[config.mk]
export PLATFORM = ihp-sg13g2
export DESIGN_NAME = mips_cpu_mem_arbiter
export DESIGN_NICKNAME = d
export VERILOG_FILES = /design/src/rtl/mips_cpu_mem_arb_pkg.sv /design/src/rtl/mips_cpu_mem_arb_grant.sv /design/src/rtl/mips_cpu_mem_arbiter.sv
export SDC_FILE = /design/constraint.sdc
export NUM_CORES = 1
export LEC_CHECK = 0
export BUFFER_PORTS_ARGS = -buffer_cell sg13g2_buf_2
export CORE_MARGIN = 20
export CORE_UTILIZATION = 45
export DETAILED_ROUTE_END_ITERATION = 8
export HOLD_SLACK_MARGIN = 0.1
export PLACE_DENSITY_LB_ADDON = 0.25
export SYNTH_ARGS = -nofsm -noshare
export SYNTH_HDL_FRONTEND = slang
export SYNTH_HIERARCHICAL = 1
export SYNTH_SLANG_ARGS = --single-unit
[constraint.sdc]
create_clock -name clk -period 1.42 [get_ports clk]
set_clock_uncertainty 0.2 [all_clocks]
set_input_delay 0.213 -clock clk [delete_from_list [all_inputs] [get_ports clk]]
set_output_delay 0.213 -clock clk [all_outputs]
set_load 0.1 [all_outputs]
[src/rtl/mips_cpu_mem_arb_pkg.sv]
// Shared types for the CPU fetch/data memory arbiter.
package mips_cpu_mem_arb_pkg;
  localparam int BE_W = 4;

  typedef enum logic [1:0] {IDLE, BUSY, RESP} state_t;
  typedef enum logic {OWN_INSTR, OWN_DATA} owner_t;
endpackage

[src/rtl/mips_cpu_mem_arb_grant.sv]
// Combinational grant selector for the memory arbiter.
// Build option MEM_ARB_ROUND_ROBIN_EN: alternate grants on a tie instead of
// always favouring the data port.
module mips_cpu_mem_arb_grant
  import mips_cpu_mem_arb_pkg::*;
(
  input  logic   instr_req,
  input  logic   data_req,
  input  owner_t last_grant,
  output owner_t owner
);

`ifdef MEM_ARB_ROUND_ROBIN_EN
  // On a tie, the port that did not win last time gets the bus.
  always_comb begin
    owner = OWN_INSTR;
    if (data_req && !instr_req)
      owner = OWN_DATA;
    else if (data_req && instr_req)
      owner = (last_grant == OWN_DATA) ? OWN_INSTR : OWN_DATA;
  end
`else
  // Fixed priority has no use for grant history.
  logic unused_last;
  assign unused_last = (last_grant == OWN_DATA);

  // Data port always wins a tie.
  always_comb begin
    owner = OWN_INSTR;
    if (data_req)
      owner = OWN_DATA;
  end
`endif

endmodule

[src/rtl/mips_cpu_mem_arbiter.sv]
// Shares one waitrequest-style memory bus between the CPU fetch and data ports.
// Each transfer runs IDLE -> BUSY -> RESP; the owner sees a one-cycle
// waitrequest=0 window in RESP. Build option MEM_ARB_ROUND_ROBIN_EN selects
// round-robin tie-breaking (see mips_cpu_mem_arb_grant).
module mips_cpu_mem_arbiter
  import mips_cpu_mem_arb_pkg::*;
#(
  parameter int ADDR_W = 32,
  parameter int DATA_W = 32
) (
  input  logic              clk,
  input  logic              reset,
  input  logic              instr_read,
  input  logic [ADDR_W-1:0] instr_address,
  output logic [DATA_W-1:0] instr_readdata,
  output logic              instr_waitrequest,
  input  logic              data_read,
  input  logic              data_write,
  input  logic [ADDR_W-1:0] data_address,
  input  logic [DATA_W-1:0] data_writedata,
  input  logic [BE_W-1:0]   data_byteenable,
  output logic [DATA_W-1:0] data_readdata,
  output logic              data_waitrequest,
  output logic [ADDR_W-1:0] mem_address,
  output logic              mem_read,
  output logic              mem_write,
  output logic [DATA_W-1:0] mem_writedata,
  output logic [BE_W-1:0]   mem_byteenable,
  input  logic [DATA_W-1:0] mem_readdata,
  input  logic              mem_waitrequest
);

  state_t state;
  owner_t owner, last_grant, grant;
  logic   data_req;

  assign data_req = data_read | data_write;

  mips_cpu_mem_arb_grant u_grant (
    .instr_req  (instr_read),
    .data_req   (data_req),
    .last_grant (last_grant),
    .owner      (grant)
  );

  // A simultaneous load and store is a CPU bug; it is served as a store.
  a_rw_excl: assert property (@(posedge clk) disable iff (reset)
                              !(data_read && data_write));

  // Arbitration FSM; mem_* double as the latched request registers.
  always_ff @(posedge clk) begin
    if (reset) begin
      state             <= IDLE;
      owner             <= OWN_INSTR;
      last_grant        <= OWN_DATA;
      mem_read          <= 1'b0;
      mem_write         <= 1'b0;
      mem_address       <= '0;
      mem_writedata     <= '0;
      mem_byteenable    <= '0;
      instr_waitrequest <= 1'b1;
      data_waitrequest  <= 1'b1;
      instr_readdata    <= '0;
      data_readdata     <= '0;
    end else begin
      case (state)
        IDLE: begin
          instr_waitrequest <= 1'b1;
          data_waitrequest  <= 1'b1;
          if (instr_read || data_req) begin
            owner      <= grant;
            last_grant <= grant;
            state      <= BUSY;
            if (grant == OWN_DATA) begin
              mem_address    <= data_address;
              mem_writedata  <= data_writedata;
              mem_byteenable <= data_byteenable;
              mem_write      <= data_write;
              mem_read       <= !data_write;
            end else begin
              mem_address    <= instr_address;
              mem_byteenable <= '1;
              mem_write      <= 1'b0;
              mem_read       <= 1'b1;
            end
          end
        end
        BUSY: begin
          if (!mem_waitrequest) begin
            mem_read  <= 1'b0;
            mem_write <= 1'b0;
            state     <= RESP;
            // A requester that gave up mid-transfer gets no response.
            if (owner == OWN_DATA) begin
              if (data_req) begin
                data_waitrequest <= 1'b0;
                if (mem_read)
                  data_readdata <= mem_readdata;
              end
            end else if (instr_read) begin
              instr_waitrequest <= 1'b0;
              instr_readdata    <= mem_readdata;
            end
          end
        end
        RESP: begin
          instr_waitrequest <= 1'b1;
          data_waitrequest  <= 1'b1;
          state             <= IDLE;
        end
        default: state <= IDLE;
      endcase
    end
  end

endmodule

[ihp-sg13g2_excerpts/config.mk]
# Excerpt of ihp-sg13g2/config.mk
# The design's config.mk overrides what is set with ?=.
export DONT_USE_CELLS += \
sg13g2_lgcp_1 \
sg13g2_sighold \
sg13g2_slgcp_1 \
sg13g2_dfrbp_2
export IO_PLACER_V ?= Metal2
export IO_PLACER_H ?= Metal3
export CORE_MARGIN ?= 17.5
export PLACE_DENSITY ?= 0.65
export MIN_ROUTING_LAYER    ?= Metal2
export MAX_ROUTING_LAYER    ?= Metal5
[ihp-sg13g2_excerpts/tech.lef]
# Excerpt of ihp-sg13g2/lef/sg13g2_tech.lef
LAYER Metal1
  TYPE ROUTING ;
  DIRECTION HORIZONTAL ;
  PITCH 0.42 ;
  WIDTH 0.16 ;
END Metal1
LAYER Metal2
  TYPE ROUTING ;
  DIRECTION VERTICAL ;
  PITCH 0.48 ;
  WIDTH 0.20 ;
END Metal2
LAYER Metal3
  TYPE ROUTING ;
  DIRECTION HORIZONTAL ;
  PITCH 0.42 ;
  WIDTH 0.20 ;
END Metal3
LAYER Metal4
  TYPE ROUTING ;
  DIRECTION VERTICAL ;
  PITCH 0.48 ;
  WIDTH 0.20 ;
END Metal4
LAYER Metal5
  TYPE ROUTING ;
  DIRECTION HORIZONTAL ;
  PITCH 0.42 ;
  WIDTH 0.20 ;
END Metal5
# Excerpt of ihp-sg13g2/lef/sg13g2_stdcell.lef
SITE CoreSite
  CLASS CORE ;
  SIZE 0.48 BY 3.78 ;
END CoreSite
[ihp-sg13g2_excerpts/setRC.tcl]
# Excerpt of ihp-sg13g2/setRC.tcl
# Resistance in kohm and capacitance in pF, per um of wire. Final timing uses extracted values instead.
set_layer_rc -layer Metal2 -resistance 2.53519E-03 -capacitance 1.69121E-04
set_layer_rc -layer Metal3 -resistance 1.54329E-03 -capacitance 1.82832E-04
set_layer_rc -layer Metal4 -resistance 6.31424E-04 -capacitance 1.66454E-04
set_layer_rc -layer Metal5 -resistance 6.84051E-04 -capacitance 8.57431E-05
set_wire_rc -signal -resistance 2.07259E-03 -capacitance 1.73072E-04
set_wire_rc -clock -resistance 2.48603E-03 -capacitance 1.44812E-04
[ihp-sg13g2_excerpts/cells.lib]
/* Excerpt of the cell library that the flow read, with its values unchanged. It holds, for a
   selection of cell families, the type with the most instances after synthesis of the first run. It
   also covers part of the worst setup path after layout of the first run. Some of that path's arcs
   have their delay table, with only the index points near the path's slews and loads. Where several
   tables fit an arc's edges, the slowest sets its delay; tables that set no delay on this path are
   left out. Other cells, attributes and tables are omitted. */
/* ihp-sg13g2/lib/sg13g2_stdcell_typ_1p20V_25C.lib */
library (sg13g2_stdcell_typ_1p20V_25C) {
  delay_model : table_lookup;
  capacitive_load_unit (1,pf);
  leakage_power_unit : "1pW";
  time_unit : "1ns";
  voltage_unit : "1V";
  nom_temperature : 25;
  nom_voltage : 1.2;
  operating_conditions (sg13g2_stdcell_typ_1p20V_25C) {
    process : 1;
    temperature : 25;
    voltage : 1.2;
  }
  lu_table_template (TIMING_DELAY_7x7ds1) {
    variable_1 : input_net_transition;
    variable_2 : total_output_net_capacitance;
  }
  cell (sg13g2_a21oi_1) {
    area : 9.072;
    cell_leakage_power : 114.477;
    pin (Y) {
      direction : "output";
      function : "!((A1*A2)+B1)";
    }
    pin (A1) {
      direction : "input";
      capacitance : 0.00301392;
      rise_capacitance : 0.00298592;
      fall_capacitance : 0.00304192;
    }
    pin (A2) {
      direction : "input";
      capacitance : 0.00304949;
      rise_capacitance : 0.00309582;
      fall_capacitance : 0.00300316;
    }
    pin (B1) {
      direction : "input";
      capacitance : 0.00287829;
      rise_capacitance : 0.0029488;
      fall_capacitance : 0.00280779;
    }
  }
  cell (sg13g2_buf_2) {
    area : 9.072;
    pin (X) {
      direction : "output";
      function : "A";
      timing () {
        related_pin : "A";
        timing_sense : positive_unate;
        timing_type : combinational;
        cell_fall (TIMING_DELAY_7x7ds1) {
          index_1 ("0.0186, 0.0966");
          index_2 ("0.001, 0.0468");
          values ( \
            "0.0610477, 0.122568", \
            "0.0973287, 0.160149" \
          );
        }
      }
    }
    pin (A) {
      direction : "input";
      capacitance : 0.00261926;
      rise_capacitance : 0.002663;
      fall_capacitance : 0.00257552;
    }
  }
  cell (sg13g2_buf_8) {
    area : 23.5872;
    pin (X) {
      direction : "output";
      function : "A";
      timing () {
        related_pin : "A";
        timing_sense : positive_unate;
        timing_type : combinational;
        cell_fall (TIMING_DELAY_7x7ds1) {
          index_1 ("0.0186, 0.0966");
          index_2 ("0.001, 0.1872");
          values ( \
            "0.0630408, 0.128584", \
            "0.100198, 0.166951" \
          );
        }
      }
    }
    pin (A) {
      direction : "input";
      capacitance : 0.00856578;
      rise_capacitance : 0.00870885;
      fall_capacitance : 0.00842272;
    }
  }
  cell (sg13g2_dfrbpq_1) {
    area : 48.9888;
    cell_leakage_power : 510.516;
    pin (Q) {
      direction : "output";
      function : "IQ";
    }
    pin (CLK) {
      direction : "input";
      capacitance : 0.00276968;
      rise_capacitance : 0.00296935;
      fall_capacitance : 0.00253673;
    }
    pin (D) {
      direction : "input";
      capacitance : 0.00141962;
      rise_capacitance : 0.00140953;
      fall_capacitance : 0.00142972;
    }
    pin (RESET_B) {
      direction : "input";
      capacitance : 0.00508666;
      rise_capacitance : 0.00509659;
      fall_capacitance : 0.00507838;
    }
    ff (IQ,IQN) {
      clear : "RESET_B'";
      clocked_on : "CLK";
      next_state : "D";
    }
  }
  cell (sg13g2_dlygate4sd3_1) {
    area : 16.3296;
    pin (X) {
      direction : "output";
      function : "A";
      timing () {
        related_pin : "A";
        timing_sense : positive_unate;
        timing_type : combinational;
        cell_fall (TIMING_DELAY_7x7ds1) {
          index_1 ("0.0186, 0.0966, 0.174");
          index_2 ("0.001, 0.0234");
          values ( \
            "0.35893, 0.437052", \
            "0.402075, 0.480173", \
            "0.438218, 0.516379" \
          );
        }
      }
    }
    pin (A) {
      direction : "input";
      capacitance : 0.00150175;
      rise_capacitance : 0.00148316;
      fall_capacitance : 0.00152035;
    }
  }
  cell (sg13g2_mux2_1) {
    area : 18.144;
    cell_leakage_power : 246.339;
    pin (X) {
      direction : "output";
      function : "(!S*A0)+(S*A1)";
      timing () {
        related_pin : "S";
        timing_sense : positive_unate;
        timing_type : combinational;
        when : "(!A0 * A1)";
        cell_fall (TIMING_DELAY_7x7ds1) {
          index_1 ("0.0186, 0.0966");
          index_2 ("0.001, 0.0234, 0.039");
          values ( \
            "0.108231, 0.174103, 0.210186", \
            "0.13872, 0.20482, 0.241274" \
          );
        }
      }
    }
    pin (A0) {
      direction : "input";
      capacitance : 0.00278055;
      rise_capacitance : 0.00282301;
      fall_capacitance : 0.00273808;
    }
    pin (A1) {
      direction : "input";
      capacitance : 0.00288461;
      rise_capacitance : 0.0029269;
      fall_capacitance : 0.00284232;
    }
    pin (S) {
      direction : "input";
      capacitance : 0.00505031;
      rise_capacitance : 0.00509659;
      fall_capacitance : 0.00500403;
    }
  }
  cell (sg13g2_nor2b_1) {
    area : 9.072;
    cell_leakage_power : 130.258;
    pin (Y) {
      direction : "output";
      function : "!(A+!B_N)";
    }
    pin (A) {
      direction : "input";
      capacitance : 0.00292348;
      rise_capacitance : 0.00299738;
      fall_capacitance : 0.00284958;
    }
    pin (B_N) {
      direction : "input";
      capacitance : 0.00226593;
      rise_capacitance : 0.00229613;
      fall_capacitance : 0.00223574;
    }
  }
  cell (sg13g2_nor3_1) {
    area : 9.072;
    pin (Y) {
      direction : "output";
      function : "!(A+B+C)";
      timing () {
        related_pin : "C";
        timing_sense : negative_unate;
        timing_type : combinational;
        cell_fall (TIMING_DELAY_7x7ds1) {
          index_1 ("0.0966, 0.174, 0.3294, 0.6408");
          index_2 ("0.001, 0.0234, 0.039");
          values ( \
            "0.0474234, 0.119443, 0.155677", \
            "0.0598103, 0.153787, 0.196343", \
            "0.0751983, 0.2049, 0.259877", \
            "0.0941247, 0.279164, 0.354322" \
          );
        }
      }
    }
    pin (A) {
      direction : "input";
      capacitance : 0.00301098;
      rise_capacitance : 0.00297013;
      fall_capacitance : 0.00305182;
    }
    pin (B) {
      direction : "input";
      capacitance : 0.00302226;
      rise_capacitance : 0.00301265;
      fall_capacitance : 0.00303188;
    }
    pin (C) {
      direction : "input";
      capacitance : 0.00289876;
      rise_capacitance : 0.00297618;
      fall_capacitance : 0.00282134;
    }
  }
  cell (sg13g2_or2_2) {
    area : 10.8864;
    pin (X) {
      direction : "output";
      function : "(A+B)";
      timing () {
        related_pin : "A";
        timing_sense : positive_unate;
        timing_type : combinational;
        cell_fall (TIMING_DELAY_7x7ds1) {
          index_1 ("0.0186, 0.0966");
          index_2 ("0.001, 0.0468, 0.078");
          values ( \
            "0.120569, 0.199018, 0.236608", \
            "0.151225, 0.230196, 0.268125" \
          );
        }
      }
    }
    pin (A) {
      direction : "input";
      capacitance : 0.00245609;
      rise_capacitance : 0.00244437;
      fall_capacitance : 0.00246782;
    }
    pin (B) {
      direction : "input";
      capacitance : 0.00228363;
      rise_capacitance : 0.00233603;
      fall_capacitance : 0.00223122;
    }
  }
}
==> Yosys cells after proc, flatten, opt, wreduce, memory -nomap -nowiden <==
Index checks and enable logic that the tools add are counted.
{ "totals": {"in_bits": 138, "out_inout_bits": 136, "elab_cells": 57, "register_bits": 139} }
{ "op_classes": {"n_mux": 21, "bitwise": 3, "n_reduce_logical": 14, "n_eq_ne": 8} }
{ "op_table": {"columns": ["cell", "count"], "rows": [
  ["two-way mux 32 bit", 1],
  ["two-way mux 1 bit", 12],
  ["!= test 2 bit, second input constant", 6],
  ["AND reduction 4 bit", 3],
  ["one-hot mux 1 bit (2 select lines)", 4],
  ["AND reduction 3 bit", 2],
  ["AND reduction 5 bit", 1],
  ["two-way mux 2 bit", 2],
  ["two-way mux 4 bit", 1],
  ["one-hot mux 2 bit (2 select lines)", 1],
  ["AND reduction 2 bit", 2],
  ["nonzero test 2 bit", 2],
  ["equality test 2 x 1 -> 1 bit, second input constant", 1],
  ["equality test 2 bit, second input constant", 1],
  ["zero test 2 bit", 1],
  ["NOT 1 bit", 2],
  ["OR reduction 2 bit", 1],
  ["zero test 1 bit", 1],
  ["logical OR 1 bit", 1],
  ["OR 1 bit", 1]
]} }

==> Depth between registers and ports, before layout <==
Gate-level depths: netlist of the first run.
{ "depth": {"word_depth": 5, "mapped_depth": 8, "mapped_depth_nobuf": 4} }

==> Cells and area by module <==
The synthesis of the first run kept the hierarchy.
{ "by_module_without_submodules": {"columns": ["module", "cells_per_inst", "seq_area_each_um2", "area_each_um2", "instances"], "rows": [
  ["mips_cpu_mem_arbiter", 633, 6858.4, 12742.5, 1],
  ["mips_cpu_mem_arb_grant", 1, 0.0, 7.3, 1]
]} }

==> Worst setup path after synthesis of the first run <==
No wires, ideal clock.
{ "synth_path": {"kind": "reg2reg", "from": "register mem_read", "to": "register data_readdata[14]", "path_buffers": 2, "setup_ns": 0.118, "slack_ns": 0.048, "t_required_ns": 1.102, "path_stages_with_launch": 6, "arrival_ns": 1.054, "synth_period_minus_slack_ns": 1.372, "path_cell_list": "dfrbpq_1 -> and2_1 -> nand4_1 -> buf_4 -> buf_8 -> mux2_1"} }
{ "synth_via": {"elab_chain_cells": 1} }
{ "synth_rtl": {"columns": ["item", "line", "text"], "rows": [
  ["start: declaration", "mips_cpu_mem_arbiter.sv:25", "output logic mem_read,"],
  ["start signal: assignment", "mips_cpu_mem_arbiter.sv:79", "mem_read <= !data_write;"],
  ["AND reduction 5 bit (no source line)", null, null],
  ["end signal: assignment", "mips_cpu_mem_arbiter.sv:98", "data_readdata <= mem_readdata;"],
  ["end: declaration", "mips_cpu_mem_arbiter.sv:22", "output logic [DATA_W-1:0] data_readdata,"]
]} }
Every way passes these cells.
A chain may end at the register's enable or synchronous reset.

==> Worst setup path after layout of the first run <==
{ "layout_path": {"from": "input port data_read", "to": "register mem_address[0]"} }
{ "layout_via": {"elab_chain_cells": 3, "word_cells_on_any_way": 5, "classes_between": "2 x mux; 1 x bitwise; 2 x reduce/logical"} }
{ "layout_rtl": {"columns": ["item", "line", "text"], "rows": [
  ["start: declaration", "mips_cpu_mem_arbiter.sv:17", "input logic data_read,"],
  ["OR 1 bit (*)", "mips_cpu_mem_arbiter.sv:37", "assign data_req = data_read | data_write;"],
  ["named net data_req", "mips_cpu_mem_arbiter.sv:35", "logic data_req;"],
  ["two-way mux 1 bit or logical OR 1 bit (tied branches)", "mips_cpu_mem_arb_grant.sv:30, mips_cpu_mem_arbiter.sv:70", null],
  ["two-way mux 32 bit or AND reduction 2 bit (tied branches)", null, null],
  ["end signal: assignment", "mips_cpu_mem_arbiter.sv:75", "mem_address <= data_address;"],
  ["end signal: assignment", "mips_cpu_mem_arbiter.sv:81", "mem_address <= instr_address;"],
  ["end: declaration", "mips_cpu_mem_arbiter.sv:24", "output logic [ADDR_W-1:0] mem_address,"]
]} }
The timed path passes the listed nets; every way through them passes the cells marked *.

==> The excerpt's cells in the synthesized netlist of the first run <==
{ "synth_cell_usage": {"columns": ["cell_type", "count", "area_um2"], "rows": [
  ["nor2b_1", 161, 1460.6],
  ["dfrbpq_1", 140, 6858.4],
  ["mux2_1", 129, 2340.6],
  ["nor3_1", 68, 616.9],
  ["a21oi_1", 40, 362.9],
  ["buf_8", 13, 306.6],
  ["buf_2", 10, 90.7],
  ["other types (18)", 73, 713.1],
  ["total", 634, 12749.8]
]} }

==> Worst setup path after layout of the first run, arc by arc <==
Extracted parasitics: loads include the wires, and delays are computed at the effective capacitance, not at the whole load.
{ "layout_launch": {"kind": "in2reg", "port_arrival_ns": 0.2130} }
{ "layout_path_arcs": {"columns": ["cell_type", "pins", "edges", "input_wire_delay_ns", "input_transition_ns", "load_cap_pF", "arc_delay_ns", "t_out_ns"], "rows": [
  ["buf_2", "A->X", "fall->fall", 0.0000, 0.0001, 0.0128, 0.0682, 0.2812],
  ["or2_2", "A->X", "fall->fall", 0.0001, 0.0312, 0.0288, 0.1728, 0.4541],
  ["buf_8", "A->X", "fall->fall", 0.0008, 0.0714, 0.0682, 0.1109, 0.5658],
  ["buf_2", "A->X", "fall->fall", 0.0020, 0.0415, 0.0349, 0.1174, 0.6851],
  ["mux2_1", "S->X", "fall->fall", 0.0002, 0.0655, 0.0040, 0.1354, 0.8207],
  ["dlygate4sd3_1", "A->X", "fall->fall", 0.0000, 0.0372, 0.0047, 0.3820, 1.2028],
  ["nor3_1", "C->Y", "fall->rise", 0.0000, 0.0415, 0.0117, 0.1586, 1.3614],
  ["nor3_1", "C->Y", "rise->fall", 0.0002, 0.1803, 0.0042, 0.0741, 1.4357]
]} }
{ "layout_path_end": {"arrival_ns": 1.4357, "t_required_ns": 1.4606, "slack_ns": 0.0248} }

==> qor.txt, run 1 <==
vias in the first global route: 7131
setup TNS: 0 ns
Die Height: 207.9 um
Hold Crit Depth: 2
worst skew pair latency: 0.36 ns
hold crit path type: flip-flop to flip-flop
pwr/cell area: 620.7 nW/um^2
htree depth: 5
clock root cell: buf_8
Crit Path Category: primary input to flip-flop
first-pass GRT wire length: 53970 um
Final Non-Filler Cells: 1293
Critical Path Fanout Max: 8
Die Width: 207.9 um
Yosys warning count: 4
CTS Buffer Depth: 3
GRT overflow: 0
period utilization: 98.25%
GP Congestion: 0.6141
Iteration-0 DRC Markers: 406
Highest Clock Rate: 0.7168 GHz
Post-Place Worst Slack: 0.05104 ns
hold_sp: mem_address[3]
Setup violations, final: 0
Final Hold Fails: 0
TritonCTS clock tree: built
router iterations before antenna repair: 5
Synth Instances: 631
Slew @ Worst Pin: 0.2388 ns
Startpoint Class: primary input
proportion of layout cells with a drive suffix above 1: 28.62%
fin nets: 1422
Num CTS Buffers: 49
post-DR vias/cell: 5.193
Worst R2R Setup Slack: 0.07 ns
worst endpoint data arrival time: 1.44 ns
Min-Delay Endpoint: mem_address[3]
outcome: finished, violations left
Vias: 6714
Final Util: 75.19%
remaining antenna violation count: 0
Static Leak: 630.8 nW
drt drc: 0
overall power: 12.71 mW
initial antenna violation count: 0
Max VDD drop: 15170 uV
routed wire length: 36850 um
Die ar.: 43210 um^2
final worst setup slack: 0.02482 ns
placed cell count: 1071
failing checks: max-fanout violations
post-placement cell area: 16260 um^2
Max Slew Vio Count: 0
RSZ-0062 raised after global routing: no
Clock transition at path regs: 0.03 ns
# IOs: 274
Register-to-Register Path Depth: 4
Design Area, Final: 20470 um^2
DR WL/cell: 28.50 um
Mapped Avg Cell Area: 20.10 um^2
Worst R2R Start: state[0]
Row Count: 43
R2R Path End: mem_byteenable[2]
well tap count: 0
Post-Syn Area: 12680 um^2
Port Buffers: 273
Worst Path Required: 1.46 ns
MaxCap Viol Count: 0
DP HPWL: 23960 um
Min Hold Slack: 0.09780 ns
largest net degree at the start of global routing: 17
Crit. End Element: flip-flop
gr usage total: 11.28%
area grow syn2layout: 61.43%
initial core utilization: 46.58%
core area: 27230 um^2
min Tclk post-route: 1.395 ns
max-fanout violation count: 1
Antenna Cells: 0
Clock Sinks: 139
Worst slew margin: 90.48%
fill count: 1085
worst max path at each step:
stage	startpoint	to	slack, ns	depth (start not counted)
after global routing	mem_waitrequest	instr_readdata[11]	0.0009	7
after CTS	mem_waitrequest	instr_readdata[3]	0.03	7
after detailed placement	data_read	mem_address[28]	0.05	7
after floorplan	mem_read	data_readdata[14]	0.05	5
final	data_read	mem_address[0]	0.02	8
after global placement	mem_waitrequest	instr_readdata[3]	0.06	6
routing by layer:
metal   vias up  wire length, um  global-route usage, %
Metal5        -                0                      0
Metal4        0             1965                  1.018
Metal3      238            14780                  16.06
Metal2     3038            20110                  29.71
Metal1     3438                -                      -
placed cells by master, fill, tap and decap left out, drive strengths merged:
cell,instances
nand3,1
inv,14
nor3,69
a21o,1
tiehi,139
nor4,4
nand3b,1
dlygate4sd3,159
and2,2
nor2,3
or2,3
nand2b,3
or3,1
a21oi,40
mux2,129
nand4,3
o21ai,5
nor2b,161
nand2,3
buf,413
dfrbpq,139
critical path: stages:
cell           delay (ns)
buf_2                0.07
or2_2                0.17
buf_8                0.11
buf_2                0.12
mux2_1               0.14
dlygate4sd3_1        0.38
nor3_1               0.16
nor3_1               0.07
power by group:
group	internal (mW)	switching [mW]
Combinational	0.889	1.35
Clock	3.36	1.43
Sequential	5.59	0.0843
sequential cells by signal, indices dropped and copies added, names as in the netlist:
| register | flops |
|---|---|
| mem_address | 32 |
| instr_waitrequest | 1 |
| mem_byteenable | 4 |
| mem_write | 1 |
| mem_writedata | 32 |
| state | 2 |
| owner | 1 |
| mem_read | 1 |
| instr_readdata | 32 |
| data_readdata | 32 |
| data_waitrequest | 1 |
final cells by class:
class / count / area [um^2] / share of cell area [%]
clock buffer: 49 / 1504 / 7.347
inverter: 3 / 16.33 / 0.07976
timing repair buffer: 523 / 5962 / 29.12
clock inverter: 11 / 59.88 / 0.2924
tie: 139 / 1009 / 4.927
multi-input combinational: 429 / 5113 / 24.97
sequential: 139 / 6809 / 33.26
what timing repair did:
action | 4_1_cts | 5_1_grt
hold endpoints to repair | 139 | 0
setup buffers | 0 | 3
hold buffers | 159 | 0
resized for setup | 0 | 7
endpoints found under the setup margin | 0 | 33
No activity file was read; power rests on OpenSTA's default activity.
==> inputs of run 2 (changes only) <==
--- a/config.mk
+++ b/config.mk
@@ -11,6 +11,7 @@
 export DETAILED_ROUTE_END_ITERATION = 8
 export HOLD_SLACK_MARGIN = 0.1
 export PLACE_DENSITY_LB_ADDON = 0.25
+export RECOVER_POWER = 25
 export SYNTH_ARGS = -nofsm -noshare
 export SYNTH_HDL_FRONTEND = slang
 export SYNTH_HIERARCHICAL = 1
==> qor.txt, run 2 (same netlist as run 1, synthesis figures left out) <==
outcome: finished, violations left
failing checks: max-fanout violations
Hold Crit Depth: 2
fin nets: 1422
well tap count: 0
delay-heaviest family, CP: buffers and inverters
commonest non-fill, non-tap cell in the layout: buf_2
Die ar.: 43210 um^2
commonest non-fill, non-tap cells in the layout: buf_2 (287), nor2b_1 (161), dlygate4sd3_1 (159)
worst path bufs/invs: 4
pwr/cell area: 621.2 nW/um^2
Max VDD drop: 15160 uV
Worst slew margin: 82.61%
Global Route Metal3 Usage: 16.06%
worst skew pair latency: 0.36 ns
Global Route Metal2 Usage: 29.71%
Crit. End Element: flip-flop
Slew @ Worst Pin: 0.4361 ns
area grow syn2layout: 61.20%
WL Metal4: 2088 um
router iterations before antenna repair: 5
Antenna Cells: 0
max-fanout violation count: 1
Clock transition at path regs: 0.03 ns
clock root cell: buf_8
initial core utilization: 46.58%
htree depth: 5
DR WL/cell: 28.49 um
setup TNS: 0 ns
slowest stage delay, CP: 0.38 ns
RSZ-0062 raised after global routing: no
DR WL Metal3: 14790 um
crit path cell chain: buf_2, or2_2, buf_8, buf_2, mux2_1, dlygate4sd3_1, nor3_1, nor3_1
# IOs: 274
worst endpoint data arrival time: 1.44 ns
period utilization: 98.35%
CTS Buffer Depth: 3
Worst R2R Start: state[0]
min Tclk post-route: 1.397 ns
Worst path slowest cell: dlygate4sd3_1
Final Hold Fails: 0
Min-Delay Endpoint: mem_address[3]
Num CTS Buffers: 49
initial antenna violation count: 0
Critical Path Fanout Max: 8
Startpoint Class: primary input
R2R Path End: mem_byteenable[2]
Highest Clock Rate: 0.7160 GHz
largest net degree at the start of global routing: 17
post-DR vias/cell: 5.202
MaxCap Viol Count: 0
core area: 27230 um^2
Static Leak: 630.8 nW
hold crit path type: flip-flop to flip-flop
proportion of layout cells with a drive suffix above 1: 27.61%
Die Width: 207.9 um
Row Count: 43
Clock Sinks: 139
TritonCTS clock tree: built
Worst Path Required: 1.46 ns
Iteration-0 DRC Markers: 373
Max Slew Vio Count: 0
first-pass GRT wire length: 53970 um
gr usage total: 11.28%
remaining antenna violation count: 0
Final Util: 75.09%
Metal2 wire length: 19960 um
Vias: 6726
vias in the first global route: 7131
hold_sp: mem_address[3]
Setup violations, final: 0
Top Usage Layer GRT: Metal2
Worst R2R Setup Slack: 0.06 ns
Crit Path Category: primary input to flip-flop
GRT overflow: 0
GP Congestion: 0.6141
routed wire length: 36840 um
Port Buffers: 273
Die Height: 207.9 um
GR Util Metal4: 1.018%
drt drc: 0
Register-to-Register Path Depth: 4
DP HPWL: 23960 um
overall power: 12.70 mW
-- run 2: cell count changes in the layout (fill, tap and decap cells not counted) --
cell / before / now
buf_4: 7 / 6
buf_1: 50 / 63
buf_2: 299 / 287
-- run 2: tightest hold or removal path: stages (launching register included) --
cell and delay [ns]:
dfrbpq_1 0.18, a21oi_1 0.05, nor3_1 0.04
-- run 2: worst max path at each step --
| stage | from | to | cells past startpoint |
|---|---|---|---|
| floorplan | mem_read | data_readdata[14] | 5 |
| global placement | mem_waitrequest | instr_readdata[3] | 6 |
| detailed placement | data_read | mem_address[28] | 7 |
| CTS | mem_waitrequest | instr_readdata[3] | 7 |
| global route | mem_waitrequest | instr_readdata[11] | 7 |
| finish | data_read | mem_address[0] | 8 |
-- run 2: report_power, final --
part | switching (mW) | total [mW] | internal [mW]
Clock | 1.43 | 4.79 | 3.36
Combinational | 1.35 | 2.23 | 0.882
Sequential | 0.0841 | 5.68 | 5.59
-- run 2: area by class of cell --
type,instances,area (um^2)
multi-input cells,429,5113
flip-flops and latches,139,6809
tie cells,139,1009
repair buffers,523,5933
clock inverters,11,59.88
inverters,3,16.33
fillers,1092,6784
clock buffers,49,1504
-- run 2: per-layer routing --
| metal | part of all wire [%] | vias up |
|---|---|---|
| Metal5 | 0 | - |
| Metal4 | 5.7 | 0 |
| Metal2 | 54 | 3052 |
| Metal3 | 40 | 238 |
| Metal1 | - | 3436 |
-- run 2: repair_timing --
item / CTS / global route
setup buffers: 0 / 3
resized for setup: 0 / 7
hold endpoints to repair: 139 / 0
setup endpoints to repair: 0 / 33
hold buffers: 159 / 0
-- run 2: through the flow --
stage	instances	setup slack, ns	cell area [um^2]	hold slack, ns
global placement	1071	0.06209	16260	0.07758
finish	1293	0.02341	20440	0.09627
floorplan	769	0.04798	13680	0.1137
detailed placement	1071	0.05104	16260	0.08069
CTS	1290	0.03108	20420	0.1001
global route	1293	0.0008973	20440	0.1112
==> inputs of run 3 (changes only) <==
--- a/config.mk
+++ b/config.mk
@@ -7,7 +7,7 @@
 export LEC_CHECK = 0
 export BUFFER_PORTS_ARGS = -buffer_cell sg13g2_buf_2
 export CORE_MARGIN = 20
-export CORE_UTILIZATION = 45
+export CORE_UTILIZATION = 51
 export DETAILED_ROUTE_END_ITERATION = 8
 export HOLD_SLACK_MARGIN = 0.1
 export PLACE_DENSITY_LB_ADDON = 0.25
==> qor.txt, run 3 (same netlist as run 1, synthesis figures left out) <==
core area: 24400 um^2
Slew @ Worst Pin: 0.4287 ns
CP startpoint: data_write
Final Non-Filler Cells: 1283
gr usage total: 13.22%
Die ar.: 39080 um^2
Register-to-Register Path Depth: 5
R2R Path End: mem_address[15]
post-placement cell area: 16160 um^2
Crit Path Category: primary input to flip-flop
largest net degree at the start of global routing: 17
clock root cell: buf_8
Die Height: 197.7 um
vias in the first global route: 7330
Vias: 7393
Clock Sinks: 139
Row Count: 41
first-pass GRT wire length: 57640 um
fin nets: 1412
Worst setup endpoint: mem_address[19]
Design Area, Final: 20360 um^2
commonest non-fill, non-tap cell in the layout: buf_2
Startpoint Class: primary input
DR WL/cell: 32.33 um
final worst setup slack: -0.03872 ns
initial antenna violation count: 0
placed cell count: 1067
Port Buffers: 273
proportion of layout cells with a drive suffix above 1: 28.37%
max-fanout violation count: 1
Max VDD drop: 19330 uV
Iteration-0 DRC Markers: 533
Worst Path Required: 1.43 ns
hold crit path type: flip-flop to flip-flop
Setup violations, final: 2
drt drc: 0
initial core utilization: 51.98%
# IOs: 274
pwr/cell area: 628.1 nW/um^2
worst skew pair latency: 0.36 ns
Final Util: 83.45%
period utilization: 102.7%
failing checks: max-fanout violations, negative setup slack
Crit. End Element: flip-flop
well tap count: 0
routed wire length: 41480 um
min Tclk post-route: 1.459 ns
CTS Buffer Depth: 3
area grow syn2layout: 60.54%
Worst R2R Setup Slack: 0.02 ns
Critical Path Fanout Max: 8
Max Slew Vio Count: 0
remaining antenna violation count: 0
Highest Clock Rate: 0.6855 GHz
Worst slew margin: 82.90%
GP Congestion: 0.6148
htree depth: 5
Die Width: 197.7 um
outcome: finished, violations left
Static Leak: 483.6 nW
Num CTS Buffers: 49
TritonCTS clock tree: built
DP HPWL: 23010 um
Clock transition at path regs: 0.03 ns
MaxCap Viol Count: 0
post-DR vias/cell: 5.762
commonest non-fill, non-tap cells in the layout: buf_2 (284), nor2b_1 (161), dlygate4sd3_1 (154)
Worst R2R Start: state[0]
Antenna Cells: 0
Final Hold Fails: 0
overall power: 12.79 mW
router iterations before antenna repair: 5
worst endpoint data arrival time: 1.47 ns
GRT overflow: 0
==> run 3: final cells by class <==
type / instances / area [um^2]
clock inverters: 11 / 59.88
multi-input cells: 429 / 5137
fillers: 742 / 4039
inverters: 3 / 16.33
flip-flops and latches: 139 / 6809
tie cells: 139 / 1009
clock buffers: 49 / 1504
repair buffers: 513 / 5826
==> run 3: metrics by stage <==
stage	worst slack [ns]	setup TNS, ns	hold slack, ns
global route	-0.07947	-0.1849	0.1140
CTS	0.01021	0	0.1000
detailed placement	0.003776	0	0.08110
finish	-0.03872	-0.04393	0.1092
floorplan	0.04798	0	0.1137
global placement	0.03383	0	0.07895
==> run 3: routing by layer <==
metal	vias to the layer above	routed length (um)	global-route usage, %
Metal2	3537	22280	36.51
Metal3	430	15680	17.70
Metal5	-	26	0
Metal1	3421	-	-
Metal4	5	3497	1.004
==> run 3: power breakdown <==
| part | internal, mW | switching [mW] |
|---|---|---|
| Combinational | 0.849 | 1.39 |
| Clock | 3.36 | 1.50 |
| Sequential | 5.59 | 0.0979 |
==> run 3: worst min-delay path by stage <==
stage                                 start                end  slack [ns]  cells past startpoint
after floorplan                       owner              owner        0.11                      2
final                       mem_address[26]    mem_address[26]        0.11                      2
after global placement    mem_byteenable[3]  mem_byteenable[3]        0.08                      2
after global routing        mem_address[29]    mem_address[29]        0.11                      2
after CTS                   mem_address[25]    mem_address[25]        0.10                      2
after detailed placement  mem_byteenable[0]  mem_byteenable[0]        0.08                      2
==> run 3: critical path, cell delays in order <==
cell and delay, ns:
dlygate4sd3_1 0.37, buf_2 0.12, or2_2 0.17, buf_4 0.12
buf_8 0.10, mux2_1 0.15, nor3_1 0.05, nor3_1 0.17
==> run 3: repair_timing <==
item | 4_1_cts | 5_1_grt
endpoints found under the setup margin | 0 | 85
hold endpoints to repair | 139 | 0
setup buffers | 0 | 2
gates resized for setup | 0 | 24
hold buffers | 154 | 0
